**src/rtl/mem_pkg.sv**
```systemverilog
// rtl/mem_pkg.sv - shared constants and types for the MEM stage
package mem_pkg;

    localparam int BE_W = 4;

    localparam logic [2:0] F3_LB  = 3'b000;
    localparam logic [2:0] F3_LH  = 3'b001;
    localparam logic [2:0] F3_LW  = 3'b010;
    localparam logic [2:0] F3_LBU = 3'b100;
    localparam logic [2:0] F3_LHU = 3'b101;
    localparam logic [2:0] F3_SB  = 3'b000;
    localparam logic [2:0] F3_SH  = 3'b001;
    localparam logic [2:0] F3_SW  = 3'b010;

    typedef enum logic [1:0] {
        ST_IDLE   = 2'd0,
        ST_REQ    = 2'd1,
        ST_WAIT_R = 2'd2
    } mem_state_t;

endpackage

```
**src/rtl/mem_lane_align.sv**
```systemverilog
// rtl/mem_lane_align.sv - load lane extract/extend and store data replication
import mem_pkg::*;

module mem_lane_align (
    input  logic [2:0]  funct3,
    input  logic [1:0]  addr_lo,
    input  logic [31:0] rdata,
    input  logic [31:0] store_in,
    output logic [31:0] load_data,
    output logic [31:0] store_data
);

    logic [7:0]  byte_sel;
    logic [15:0] half_sel;

    assign byte_sel = rdata[{addr_lo, 3'b000} +: 8];
    assign half_sel = addr_lo[1] ? rdata[31:16] : rdata[15:0];

    always_comb begin
        load_data = rdata;
        case (funct3)
            F3_LB:   load_data = {{24{byte_sel[7]}}, byte_sel};
            F3_LH:   load_data = {{16{half_sel[15]}}, half_sel};
            F3_LBU:  load_data = {24'h0, byte_sel};
            F3_LHU:  load_data = {16'h0, half_sel};
            default: load_data = rdata;
        endcase
    end

    always_comb begin
        store_data = store_in;
        case (funct3[1:0])
            2'b00:   store_data = {4{store_in[7:0]}};
            2'b01:   store_data = {2{store_in[15:0]}};
            default: store_data = store_in;
        endcase
    end

endmodule

```
**src/rtl/mem_access_stage.sv**
```systemverilog
// rtl/mem_access_stage.sv - MEM stage: access decode, dmem handshake, MEM/WB register
import mem_pkg::*;

module mem_access_stage (
    input  logic            clk_i,
    input  logic            start_i,
    input  logic [31:0]     ALUResult_i,
    input  logic [31:0]     RDData_i,
    input  logic [4:0]      RDaddr_i,
    input  logic            RegWrite_i,
    input  logic            MemToReg_i,
    input  logic            MemRead_i,
    input  logic            MemWrite_i,
    input  logic [31:0]     instr_i,
    output logic            dmem_req_o,
    output logic            dmem_we_o,
    output logic [31:0]     dmem_addr_o,
    output logic [BE_W-1:0] dmem_be_o,
    output logic [31:0]     dmem_wdata_o,
    input  logic            dmem_ready_i,
    input  logic            dmem_rvalid_i,
    input  logic [31:0]     dmem_rdata_i,
    output logic            Stall_o,
    output logic            err_o,
    output logic [31:0]     ALUResult_o,
    output logic [31:0]     MemData_o,
    output logic [4:0]      RDaddr_o,
    output logic            RegWrite_o,
    output logic            MemToReg_o
);

    mem_state_t  state;
    logic [2:0]  funct3;
    logic [1:0]  addr_lo;
    logic        mem_op;
    logic        legal_f3;
    logic        misaligned;
    logic        fault;
    logic        start_ok;
    logic        store_done;
    logic        load_done;
    logic [31:0] load_data;
    logic        unused_instr;

    assign funct3       = instr_i[14:12];
    assign addr_lo      = ALUResult_i[1:0];
    assign mem_op       = MemRead_i | MemWrite_i;
    assign unused_instr = ^{instr_i[31:15], instr_i[11:0]};

    always_comb begin
        legal_f3 = 1'b0;
        if (MemRead_i)
            legal_f3 = funct3 inside {F3_LB, F3_LH, F3_LW, F3_LBU, F3_LHU};
        else
            legal_f3 = funct3 inside {F3_SB, F3_SH, F3_SW};
        misaligned = ((funct3[1:0] == 2'b01) && addr_lo[0]) ||
                     ((funct3[1:0] == 2'b10) && (addr_lo != 2'b00));
    end

    // Faults are only judged on first sight of the op, never mid-access.
    assign fault      = (state == ST_IDLE) && mem_op &&
                        ((MemRead_i && MemWrite_i) || !legal_f3 || misaligned);
    assign start_ok   = (state == ST_IDLE) && mem_op && !fault;
    assign store_done = (state == ST_REQ) && dmem_ready_i && MemWrite_i;
    assign load_done  = (state == ST_WAIT_R) && dmem_rvalid_i;
    assign Stall_o    = start_ok ||
                        ((state != ST_IDLE) && !(store_done || load_done));

    assign dmem_req_o  = (state == ST_REQ);
    assign dmem_we_o   = dmem_req_o && MemWrite_i;
    assign dmem_addr_o = {ALUResult_i[31:2], 2'b00};

    always_comb begin
        dmem_be_o = 4'b1111;
        case (funct3[1:0])
            2'b00:   dmem_be_o = 4'b0001 << addr_lo;
            2'b01:   dmem_be_o = 4'b0011 << {addr_lo[1], 1'b0};
            default: dmem_be_o = 4'b1111;
        endcase
    end

    mem_lane_align u_align (
        .funct3     (funct3),
        .addr_lo    (addr_lo),
        .rdata      (dmem_rdata_i),
        .store_in   (RDData_i),
        .load_data  (load_data),
        .store_data (dmem_wdata_o)
    );

    always_ff @(posedge clk_i or negedge start_i) begin
        if (!start_i) begin
            state       <= ST_IDLE;
            err_o       <= 1'b0;
            ALUResult_o <= 32'h0;
            MemData_o   <= 32'h0;
            RDaddr_o    <= 5'h0;
            RegWrite_o  <= 1'b0;
            MemToReg_o  <= 1'b0;
        end else begin
            err_o <= fault;
            case (state)
                ST_IDLE:   if (start_ok) state <= ST_REQ;
                ST_REQ:    if (dmem_ready_i) state <= MemWrite_i ? ST_IDLE : ST_WAIT_R;
                ST_WAIT_R: if (dmem_rvalid_i) state <= ST_IDLE;
                default:   state <= ST_IDLE;
            endcase
            if (load_done)
                MemData_o <= load_data;
            if (Stall_o) begin
                RegWrite_o <= 1'b0;
            end else begin
                ALUResult_o <= ALUResult_i;
                RDaddr_o    <= RDaddr_i;
                RegWrite_o  <= RegWrite_i && !fault;
                MemToReg_o  <= MemToReg_i;
            end
        end
    end

endmodule

```
**config.mk**
```make
export PLATFORM = ihp-sg13g2
export DESIGN_NAME = mem_access_stage
export DESIGN_NICKNAME = d
export VERILOG_FILES = /design/src/rtl/mem_pkg.sv /design/src/rtl/mem_lane_align.sv /design/src/rtl/mem_access_stage.sv
export SDC_FILE = /design/constraint.sdc
export NUM_CORES = 1
export LEC_CHECK = 0
export BUFFER_PORTS_ARGS = -buffer_cell sg13g2_buf_4
export CORE_MARGIN = 35
export CORE_UTILIZATION = 28
export CTS_CLUSTER_SIZE = 6
export DETAILED_ROUTE_END_ITERATION = 10
export PLACE_DENSITY = 0.61
export SYNTH_ARGS = -nofsm -noshare
export SYNTH_HDL_FRONTEND = slang
export SYNTH_SLANG_ARGS = --single-unit
```
**constraint.sdc**
```tcl
create_clock -name clk_i -period 2.3 [get_ports clk_i]
set_input_delay 0.46 -clock clk_i [delete_from_list [all_inputs] [get_ports clk_i]]
set_output_delay 0.46 -clock clk_i [all_outputs]
set_load 0.02 [all_outputs]
```
==> results of run 1 <==
==> cells in the mapped netlist <==
library cell	count
buf_2	3
o21ai_1	24
and3_1	1
a221oi_1	10
a21o_1	5
and2_1	2
nor3_1	10
a21oi_1	10
buf_1	63
nand2_1	29
a21oi_2	1
nor2_1	5
nand2b_1	4
buf_8	1
dfrbpq_1	74
buf_4	2
nor2b_1	14
tielo	1
mux2_1	67
or2_1	3
mux4_1	2
inv_1	17
a22oi_1	6
or3_1	8
nand3_1	47
nand3b_1	3
==> kinds of logic (layout without fill, tap and decap cells) <==
logic type / count (synthesis) / in the layout / share of synthesized area [%]
simple gates: 126 / 126 / 15.5
buf+inv: 86 / 339 / 8.65
flops: 74 / 74 / 49.8
mux: 69 / 69 / 17.8
compound gates: 56 / 56 / 8.20
other cells: 1 / 2 / 0.0998
==> critical path: cells and delay by family <==
| family | cells | cell delay [ps] |
|---|---|---|
| buffers and inverters | 5 | 720 |
| muxes | 1 | 210 |
==> layer usage <==
metal,vias up,part of all wire [%]
Metal1,1976,-
Metal2,1834,54
Metal3,77,45
Metal4,0,1.4
Metal5,-,0
==> worst paths after layout <==
path | slack [ps] | from | to | cells after the start
min in group asynchronous | 380 | start_i | MemData_o[1] | 1
max in group asynchronous | 1320 | start_i | ALUResult_o[30] | 4
hold reg to reg | 300 | MemData_o[2] | MemData_o[2] | 2
hold / removal | 300 | MemData_o[2] | MemData_o[2] | 2
setup reg to reg | 870 | state[1] | ALUResult_o[12] | 6
setup / recovery | 450 | instr_i[13] | dmem_wdata_o[22] | 6
==> final cells by class <==
| class | count | area, µm² |
|---|---|---|
| inverter | 17 | 92.5 |
| tie | 2 | 14.5 |
| sequential | 74 | 3630 |
| fill | 1469 | 13400 |
| multi-input combinational | 251 | 3010 |
| clock buffer | 17 | 749 |
| clock inverter | 6 | 32.7 |
| timing repair buffer | 299 | 4010 |
==> sequential cells by signal (all words and copies together) (netlist names) <==
name	count
ALUResult_o	32
err_o	1
state	2
MemData_o	32
RegWrite_o	1
MemToReg_o	1
RDaddr_o	5
==> stage by stage <==
step,hold slack (ps),setup WS [ps]
3_5_place_dp,297,417
2_1_floorplan,290,570
6_report,302,445
4_1_cts,301,433
5_1_grt,294,344
3_3_place_gp,294,461
==> power by group through the flow <==
stage | sequential, µW | combinational (µW) | clock [µW]
finish | 2420 | 1550 | 1490
global route | 2460 | 1660 | 1560
CTS | 2430 | 1580 | 1510
detailed placement | 2450 | 1570 | 0
global placement | 2430 | 1570 | 0
floorplan | 2630 | 454 | 0
==> key figures, run 1 <==
Power and ir drop
  – Psw: 1330 µW
  – Switching fraction of total power: 24.4%
  – PnR Total Power: 5460 µW
  – Power per Cell Area: 473 nW/µm²
  – Internal: 4120 µW
  – Reg power frac: 44.4%
  – Clock network power share: 27.2%
  – Logic pwr share: 28.3%
  – Worst VDD drop: 9.15 mV
  – Leakage: 0.941 µW

Layout
  – Leading cell types in the layout, fill and taps excluded: 253 x buf_4, 74 x dfrbpq_1, 67 x mux2_1, 47 x nand3_1, 43 x buf_1
  – Area Overhead vs Synth: 58.6%
  – Most common cell after layout, fill and taps aside: buf_4
  – Non-Filler Instances: 666
  – Final core utilization: 46.3%
  – # nets final: 803
  – Finished Cell Area: 11500 µm²
  – Share of layout cells above drive strength 1: 41.1%
  – Antenna cells: 0

Global routing
  – GRT overflow: 0
  – Initial antenna violation count: 0
  – Vias in the first global route: 4170
  – Largest net degree at the start of global routing: 17
  – First-pass GRT wire length: 37800 µm
  – Grt Metal2 use: 16.4%
  – Grt peak-use layer: Metal2
  – Grt Metal4 use: 0%
  – Metal3 Use GR: 10.7%
  – GRT Util Overall: 6.64%

Floorplan
  – Horiz. Die Dim: 231 µm
  – Core area: 24900 µm²
  – Die area: 53500 µm²
  – Tap Cells: 0
  – IO Pins: 284
  – Initial Util: 29.2%
  – Vert. Die Dim: 231 µm
  – FP Rows: 41

Clock network
  – CTS Buf Count: 17
  – Clk sink count: 74
  – Worst-Skew Late Latency: 310 ps
  – CTS-repair resized insts: 0
  – Root buf cell: buf_8
  – Post-CTS Setup Bufs: 0
  – Hold buffers post-CTS: 0
  – CTS tree: done
  – Htree depth: 4
  – Clk pin slew, worst setup/hold paths: 30 ps
  – Longest Clk Path Bufs: 2

Job
  – Max_cap viols: 0

Timing
  – F_max: 539 MHz
  – Slew Viols, Final: 0
  – Setup Skew: 17.0 ps
  – Minimum clock period: 1850 ps
  – Slew headroom: 84.9%
  – Worst-margin pin slew: 378 ps
  – Hold Vio Cnt, Final: 0
  – Max-fanout violation count: 1
  – RSZ-0062 raised after global routing: false
  – Setup tns final: 0 ps
  – Final Setup Violations: 0
  – Tcrit/Tclk final: 80.6%

Placed design
  – HPWL after detailed placement: 24100 µm
  – Port bufs: 252
  – GP Congestion: 0.619
  – DP Cell Count: 643
  – Placed cell areas: 10800 µm²

Yosys
  – Top cells by area, synth: dfrbpq_1 50%, mux2_1 17%, buf_1 6.3%
  – Mapped Area: 7280 µm²
  – Synth Instances: 412
  – Ys Warns: 1
  – Area leader, netlist: dfrbpq_1
  – Yosys top cell area share: 49.8%
  – Sequential area share after synthesis: 49.8%
  – Synth cell types: 26
  – Synth Area per Inst: 17.7 µm²
  – Seq cells post-synth: 74

Critical path
  – CP Class: in2out
  – Crit path top cell by count: buf_1
  – Critical Path End Type: output port
  – Worst path required time: 1840 ps
  – Startpoint types: primary input
  – Worst path max stage delay: 220 ps
  – Slowest cell on crit path: buf_1
  – Crit path cell chain: buf_4 -> buf_1 -> buf_1 -> buf_1 -> mux2_1 -> buf_4
  – Worst-path maximum fanout: 7
  – CP arrival: 1390 ps

Routing
  – Total Routed Length: 27200 µm
  – Metal3 routed WL: 12300 µm
  – Vias per inst: 5.84
  – 1st-iter DRT viols: 213
  – Final antenna-violating net count: 0
  – Drc violations: 0
  – Metal2 Wirelength: 14600 µm
  – Routed wl Metal4: 380 µm
  – Drt first pass iters: 4
  – Via count: 3887
  – Avg WL per Cell: 40.9 µm

Status
  – Status: finished with violations
  – Failing checks: max-fanout violations

Min path
  – Hold WC Path Type: reg2reg
Note: power is estimated with default switching activity, not from simulation.
==> run 2: changes to the inputs <==
--- a/config.mk
+++ b/config.mk
@@ -5,6 +5,7 @@
 export SDC_FILE = /design/constraint.sdc
 export NUM_CORES = 1
 export LEC_CHECK = 0
+export ABC_AREA = 1
 export BUFFER_PORTS_ARGS = -buffer_cell sg13g2_buf_4
 export CORE_MARGIN = 35
 export CORE_UTILIZATION = 28
==> constraint.sdc (replaced) <==
create_clock -name clk_i -period 1.9 [get_ports clk_i]
set_input_delay 0.38 -clock clk_i [delete_from_list [all_inputs] [get_ports clk_i]]
set_output_delay 0.38 -clock clk_i [all_outputs]
set_load 0.02 [all_outputs]
==> run 2 against run 1 <==
- critical endpoint is now Stall_o
- clock-buffer cell count is the same
- first-iteration DRC count shrank 2.8%
- sequential power grew 26%
- the flow still finishes with violations (max-fanout violations)
- largest cell class unchanged
==> key figures, run 2 <==
Timing
  – Worst-margin pin slew: 268 ps (-110 ps)
  – Setup tns final: 0 ps (unchanged)
  – Tcrit/Tclk final: 86.6%
  – Hold Vio Cnt, Final: 0 (unchanged)
  – Max-fanout violation count: 1 (unchanged)
  – Slew headroom: 89.3% (+4.4 points)
  – Slew Viols, Final: 0 (unchanged)
  – Minimum clock period: 1650 ps
  – Setup Skew: 16.5 ps (-0.511 ps)
  – RSZ-0062 raised after global routing: false
  – F_max: 608 MHz
  – Final Setup Violations: 0 (unchanged)

Global routing
  – Vias in the first global route: 4429 (+6.2%)
  – First-pass GRT wire length: 37200 µm (-1.7%)
  – GRT Util Overall: 6.43% (-0.20 points)
  – Largest net degree at the start of global routing: 17 (unchanged)
  – GRT overflow: 0 (unchanged)
  – Initial antenna violation count: 0 (unchanged)

Clock network
  – Post-CTS Setup Bufs: 0 (unchanged)
  – CTS Buf Count: 17 (unchanged)
  – CTS-repair resized insts: 0 (unchanged)
  – Htree depth: 4 (unchanged)
  – Worst-Skew Late Latency: 300 ps (about the same)
  – Hold buffers post-CTS: 0 (unchanged)
  – Clk sink count: 74 (unchanged)
  – Root buf cell: buf_8
  – Clk pin slew, worst setup/hold paths: 30 ps (about the same)
  – Longest Clk Path Bufs: 2 (unchanged)
  – CTS tree: done

Yosys
  – Post-synth top cells: 114 x nand2_1, 82 x inv_1, 74 x dfrbpq_1, 72 x o21ai_1, 53 x buf_1
  – Ys Warns: 1 (unchanged)
  – Synth Instances: 529 (+28%)
  – Primary FF master, synth: dfrbpq_1
  – Synth Area per Inst: 13.8 µm² (-22%)
  – Seq cells post-synth: 74 (unchanged)
  – Synth cell types: 24 (-7.7%)
  – Sequential area share after synthesis: 49.5% (-0.34 points)
  – Most numerous cell in the Yosys netlist: nand2_1
  – Area leader, netlist: dfrbpq_1
  – Yosys top cell area share: 49.5% (-0.34 points)
  – Top cells by area, synth: dfrbpq_1 49%, nand2_1 11%, o21ai_1 8.9%
  – Mapped Area: 7330 µm² (+0.70%)

Job
  – Max_cap viols: 0 (unchanged)

Layout
  – Antenna cells: 0 (unchanged)
  – # nets final: 929 (+16%)
  – Most common cell after layout, fill and taps aside: buf_4
  – Share of layout cells above drive strength 1: 36.0% (-5.2 points)
  – Area Overhead vs Synth: 58.8%
  – Leading cell types in the layout, fill and taps excluded: 253 x buf_4, 114 x nand2_1, 88 x inv_1, 74 x dfrbpq_1, 72 x o21ai_1
  – Regs by FF count: ALUResult_o x32, MemData_o x32, RDaddr_o x5
  – Fillers: 1564 (+6.5%)

Floorplan
  – Initial Util: 28.6% (-0.58 points)
  – Core area: 25600 µm² (+2.7%)
  – IO Pins: 284 (unchanged)
  – Tap Cells: 0 (unchanged)
  – Die area: 53700 µm² (+0.49%)
  – Horiz. Die Dim: 232 µm (+0.24%)
  – FP Rows: 42 (+2.4%)
  – Vert. Die Dim: 232 µm (+0.24%)

Critical path
  – CP arrival: 1270 ps (-120 ps)
  – Critical Path End Type: output port
  – CP Class: reg2out
  – Reg-to-reg slack, setup: 410 ps (-460 ps)
  – Worst path required time: 1520 ps (-320 ps)
  – Startpoint types: flip-flop
  – Worst-path maximum fanout: 8 (+1)

Placed design
  – HPWL after detailed placement: 23600 µm (-1.8%)
  – Port bufs: 252 (unchanged)
  – GP Congestion: 0.632 (+2.0%)

Routing
  – Avg WL per Cell: 33.8 µm (-17%)
  – Final antenna-violating net count: 0 (unchanged)
  – Total Routed Length: 26800 µm (-1.7%)
  – 1st-iter DRT viols: 207 (-2.8%)
  – Drt first pass iters: 4 (unchanged)
  – Vias per inst: 5.41 (-7.2%)
  – Drc violations: 0 (unchanged)
  – Via count: 4288 (+10%)

Power and ir drop
  – Leakage: 0.970 µW (+3.1%)
  – Worst VDD drop: 12.9 mV (+41%)
  – PnR Total Power: 6940 µW (+27%)
  – Power per Cell Area: 597 nW/µm² (+26%)

Status
  – Status: finished with violations
  – Failing checks: max-fanout violations

Min path
  – Hold WC Path Type: in2reg
run 2: power by group:
part	switching, µW	internal [µW]
logic	1100	982
registers	205	2850
clock network	535	1270
total	1840	5100
run 2: cell families (layout without fill, tap and decap cells):
family          count (synthesis)  count (layout)  synth area share, %
simple gates                  180             180                 19.3
flops                          74              74                 49.5
compound gates                116             116                 15.0
mux                             8               8                 1.98
buf+inv                       150             412                 14.1
other cells                     1               2               0.0991
run 2: final cells by class:
type / count / area, µm² / share of cell area [%]
Inverter: 84 / 461 / 3.96
Tie cell: 2 / 14.5 / 0.125
Sequential cell: 74 / 3630 / 31.2
Multi-Input combinational cell: 304 / 2660 / 22.9
Timing Repair Buffer: 305 / 4090 / 35.1
Clock buffer: 17 / 749 / 6.44
Clock inverter: 6 / 32.7 / 0.281
run 2: worst paths after layout:
| check | from | end | cells after the start |
|---|---|---|---|
| setup / recovery | state[1] | Stall_o | 6 |
| hold / removal | RegWrite_i | RegWrite_o | 3 |
| setup reg to reg | state[1] | MemData_o[24] | 9 |
| hold reg to reg | ALUResult_o[17] | ALUResult_o[17] | 2 |
| max in group asynchronous | start_i | MemData_o[3] | 3 |
| min in group asynchronous | start_i | ALUResult_o[8] | 1 |
run 2: critical path, cell delays in order (launching register included):
cell	delay, ps
dfrbpq_1	190
inv_1	50
nor2_1	100
nand2_1	230
nand3_1	130
nand2_2	140
buf_4	130
run 2: stage by stage:
| step | setup slack [ps] | cell area (µm²) | utilization, % | hold WS, ps | instances |
|---|---|---|---|---|---|
| 6_report | 254 | 11600 | 45.4 | 249 | 792 |
| 5_1_grt | 44.6 | 11600 | 45.4 | 225 | 792 |
| 4_1_cts | 172 | 11600 | 45.4 | 226 | 792 |
| 3_5_place_dp | 291 | 10900 | 42.4 | 284 | 769 |
| 3_3_place_gp | 287 | 10900 | 42.4 | 280 | 769 |
| 2_1_floorplan | 481 | 7330 | - | 324 | 530 |
run 2: routing by layer:
| metal | vias up | wire length [µm] | GRT usage, % |
|---|---|---|---|
| Metal1 | 2222 | - | - |
| Metal2 | 1970 | 12200 | 13.9 |
| Metal3 | 96 | 13600 | 11.8 |
| Metal4 | 0 | 984 | 0.126 |
| Metal5 | - | 0 | 0 |
==> run 3: changes to the inputs <==
==> constraint.sdc (replaced) <==
create_clock -name clk_i -period 1.6 [get_ports clk_i]
set_input_delay 0.32 -clock clk_i [delete_from_list [all_inputs] [get_ports clk_i]]
set_output_delay 0.32 -clock clk_i [all_outputs]
set_load 0.02 [all_outputs]
==> run 3 against run 2 <==
- the run still ends with max-fanout violations unresolved
- global-route usage is essentially flat
- sequential power grew 19%
- first-iteration DRC count shrank 18%
- critical path depth shrank 1
- worst hold slack lost 65 ps
- die area is the same
- largest power group unchanged
- final cell count grew 0.51%
- clock skew shrank 14 ps
- final area grew 0.36%
- clock power grew 20%
- setup slack lost 120 ps
==> key figures, run 3 (synthesized netlist as in run 2, its figures left out) <==
Status
  – Status: finished with violations
  – Failing checks: max-fanout violations

Layout
  – Leading cell types in the layout, fill and taps excluded: 251 x buf_4, 114 x nand2_1, 88 x inv_1, 74 x dfrbpq_1, 72 x o21ai_1
  – # nets final: 933 (+0.43%)
  – Fillers: 1578 (+0.90%)
  – Antenna cells: 0 (unchanged)
  – Area Overhead vs Synth: 59.3%
  – Share of layout cells above drive strength 1: 36.4% (+0.45 points)
  – Multi-input logic area: 2660 µm² (unchanged)
  – Regs by FF count: ALUResult_o x32, MemData_o x32, RDaddr_o x5
  – Non-Filler Instances: 796 (+0.51%)
  – Register area: 3630 µm² (unchanged)
  – Most common cell after layout, fill and taps aside: buf_4
  – Finished Cell Area: 11700 µm² (+0.36%)

Floorplan
  – Die area: 53700 µm² (unchanged)
  – Tap Cells: 0 (unchanged)
  – IO Pins: 284 (unchanged)
  – Core area: 25600 µm² (unchanged)
  – Horiz. Die Dim: 232 µm (unchanged)
  – FP Rows: 42 (unchanged)
  – Vert. Die Dim: 232 µm (unchanged)
  – Initial Util: 28.6% (unchanged)

Power and ir drop
  – Worst VDD drop: 7.17 mV (-44%)
  – Switching fraction of total power: 26.7% (+0.27 points)
  – Clock network power share: 26.0% (about the same)
  – Leakage: 0.967 µW (-0.38%)
  – Internal: 6080 µW (+19%)
  – Logic pwr share: 30.3% (+0.4 points)
  – Reg power frac: 43.7% (-0.4 points)
  – Power per Cell Area: 711 nW/µm² (+19%)
  – Psw: 2220 µW (+21%)

Placed design
  – Port bufs: 252 (unchanged)
  – Placed cell areas: 10900 µm² (+0.22%)
  – DP Cell Count: 772 (+0.39%)
  – Pre-CTS setup slack: -43.1 ps (-334 ps)
  – HPWL after detailed placement: 23700 µm (+0.28%)
  – GP Congestion: 0.632 (about the same)

Clock network
  – Clk sink count: 74 (unchanged)
  – CTS tree: done
  – Htree depth: 4 (unchanged)
  – Clk pin slew, worst setup/hold paths: 30 ps (about the same)
  – CTS Buf Count: 17 (unchanged)
  – Worst-Skew Late Latency: 290 ps (about the same)
  – Root buf cell: buf_8
  – Longest Clk Path Bufs: 2 (unchanged)

Critical path
  – Worst-path maximum fanout: 8 (unchanged)
  – Reg2Reg Depth: 10 (+1)
  – Startpoint types: primary input
  – CP Class: in2out
  – Worst path required time: 1280 ps (-240 ps)
  – Crit Reg-Reg Endpoint: ALUResult_o[5]
  – Worst R2R Start: state[1]
  – CP arrival: 1140 ps (-130 ps)
  – Reg-to-reg slack, setup: 210 ps (-200 ps)
  – End point of the critical path: dmem_wdata_o[20]
  – Worst setup startpoint: instr_i[13]
  – Critical Path End Type: output port

Routing
  – Total Routed Length: 26800 µm (+0.12%)
  – Final antenna-violating net count: 0 (unchanged)
  – Drt first pass iters: 4 (unchanged)
  – Drc violations: 0 (unchanged)
  – 1st-iter DRT viols: 170 (-18%)
  – Vias per inst: 5.31 (-1.8%)
  – Via count: 4230 (-1.4%)
  – Avg WL per Cell: 33.7 µm (-0.38%)

Global routing
  – Largest net degree at the start of global routing: 17 (unchanged)
  – First-pass GRT wire length: 37400 µm (+0.48%)
  – GRT overflow: 0 (unchanged)
  – Vias in the first global route: 4489 (+1.4%)
  – Initial antenna violation count: 0 (unchanged)
  – GRT Util Overall: 6.46% (+0.025 points)

Timing
  – Setup Skew: 2.62 ps (-13.9 ps)
  – Minimum clock period: 1460 ps
  – Max-fanout violation count: 1 (unchanged)
  – Setup tns final: 0 ps (unchanged)
  – Tcrit/Tclk final: 91.4%
  – F_max: 684 MHz
  – Hold_ws: 184 ps (-65.4 ps)
  – Worst-margin pin slew: 272 ps (+4.15 ps)
  – RSZ-0062 raised after global routing: false
  – Slew headroom: 89.1% (-0.17 points)
  – Final Setup Violations: 0 (unchanged)
  – Slew Viols, Final: 0 (unchanged)
  – Hold Vio Cnt, Final: 0 (unchanged)
  – Final WS setup: 138 ps (-117 ps)

Min path
  – Hold WC Path Type: in2reg

Job
  – Max_cap viols: 0 (unchanged)
-- run 3: stage by stage --
| stage | utilization, % | power, µW |
|---|---|---|
| finish | 45.6 | 8300 |
| global route | 45.6 | 8660 |
| CTS | 45.5 | 8370 |
| detailed placement | 42.5 | 6190 |
| global placement | 42.4 | 6150 |
| floorplan | - | 4660 |
-- run 3: area by class of cell --
cell class	count	area share (%)
Inverter	84	3.95
Clock buffer	17	6.42
Timing Repair Buffer	309	35.4
Clock inverter	6	0.280
Sequential cell	74	31.1
Multi-Input combinational cell	304	22.8
Tie cell	2	0.124
-- run 3: per-layer routing --
layer	routed length (µm)	vias to the layer above	GRT usage [%]
Metal4	418	0	0.0158
Metal5	0	-	0
Metal3	13700	73	12.0
Metal2	12700	1921	14.0
Metal1	-	2236	-
-- run 3: worst min path at each step --
| stage | end | cells past startpoint | from |
|---|---|---|---|
| 6_report | RegWrite_o | 3 | RegWrite_i |
| 5_1_grt | RegWrite_o | 3 | RegWrite_i |
| 4_1_cts | RegWrite_o | 3 | RegWrite_i |
| 3_5_place_dp | ALUResult_o[16] | 2 | ALUResult_o[16] |
| 3_3_place_gp | ALUResult_o[20] | 2 | ALUResult_o[20] |
| 2_1_floorplan | state[1] | 3 | state[0] |
-- run 3: power groups by stage --
stage | clock, µW | sequential, µW | combinational (µW)
floorplan | 0 | 3980 | 686
global route | 2260 | 3690 | 2710
finish | 2160 | 3630 | 2510
detailed placement | 0 | 3660 | 2530
CTS | 2180 | 3640 | 2540
global placement | 0 | 3630 | 2510
-- run 3: repair_timing --
action	CTS	global route
endpoints found under the setup margin	0	6
setup buffers	0	1
hold buffers	0	0
gates resized for setup	0	2
-- run 3: critical path: stages --
cell	delay (ps)
buf_4	90
buf_1	190
buf_1	240
mux2_1	210
buf_4	90
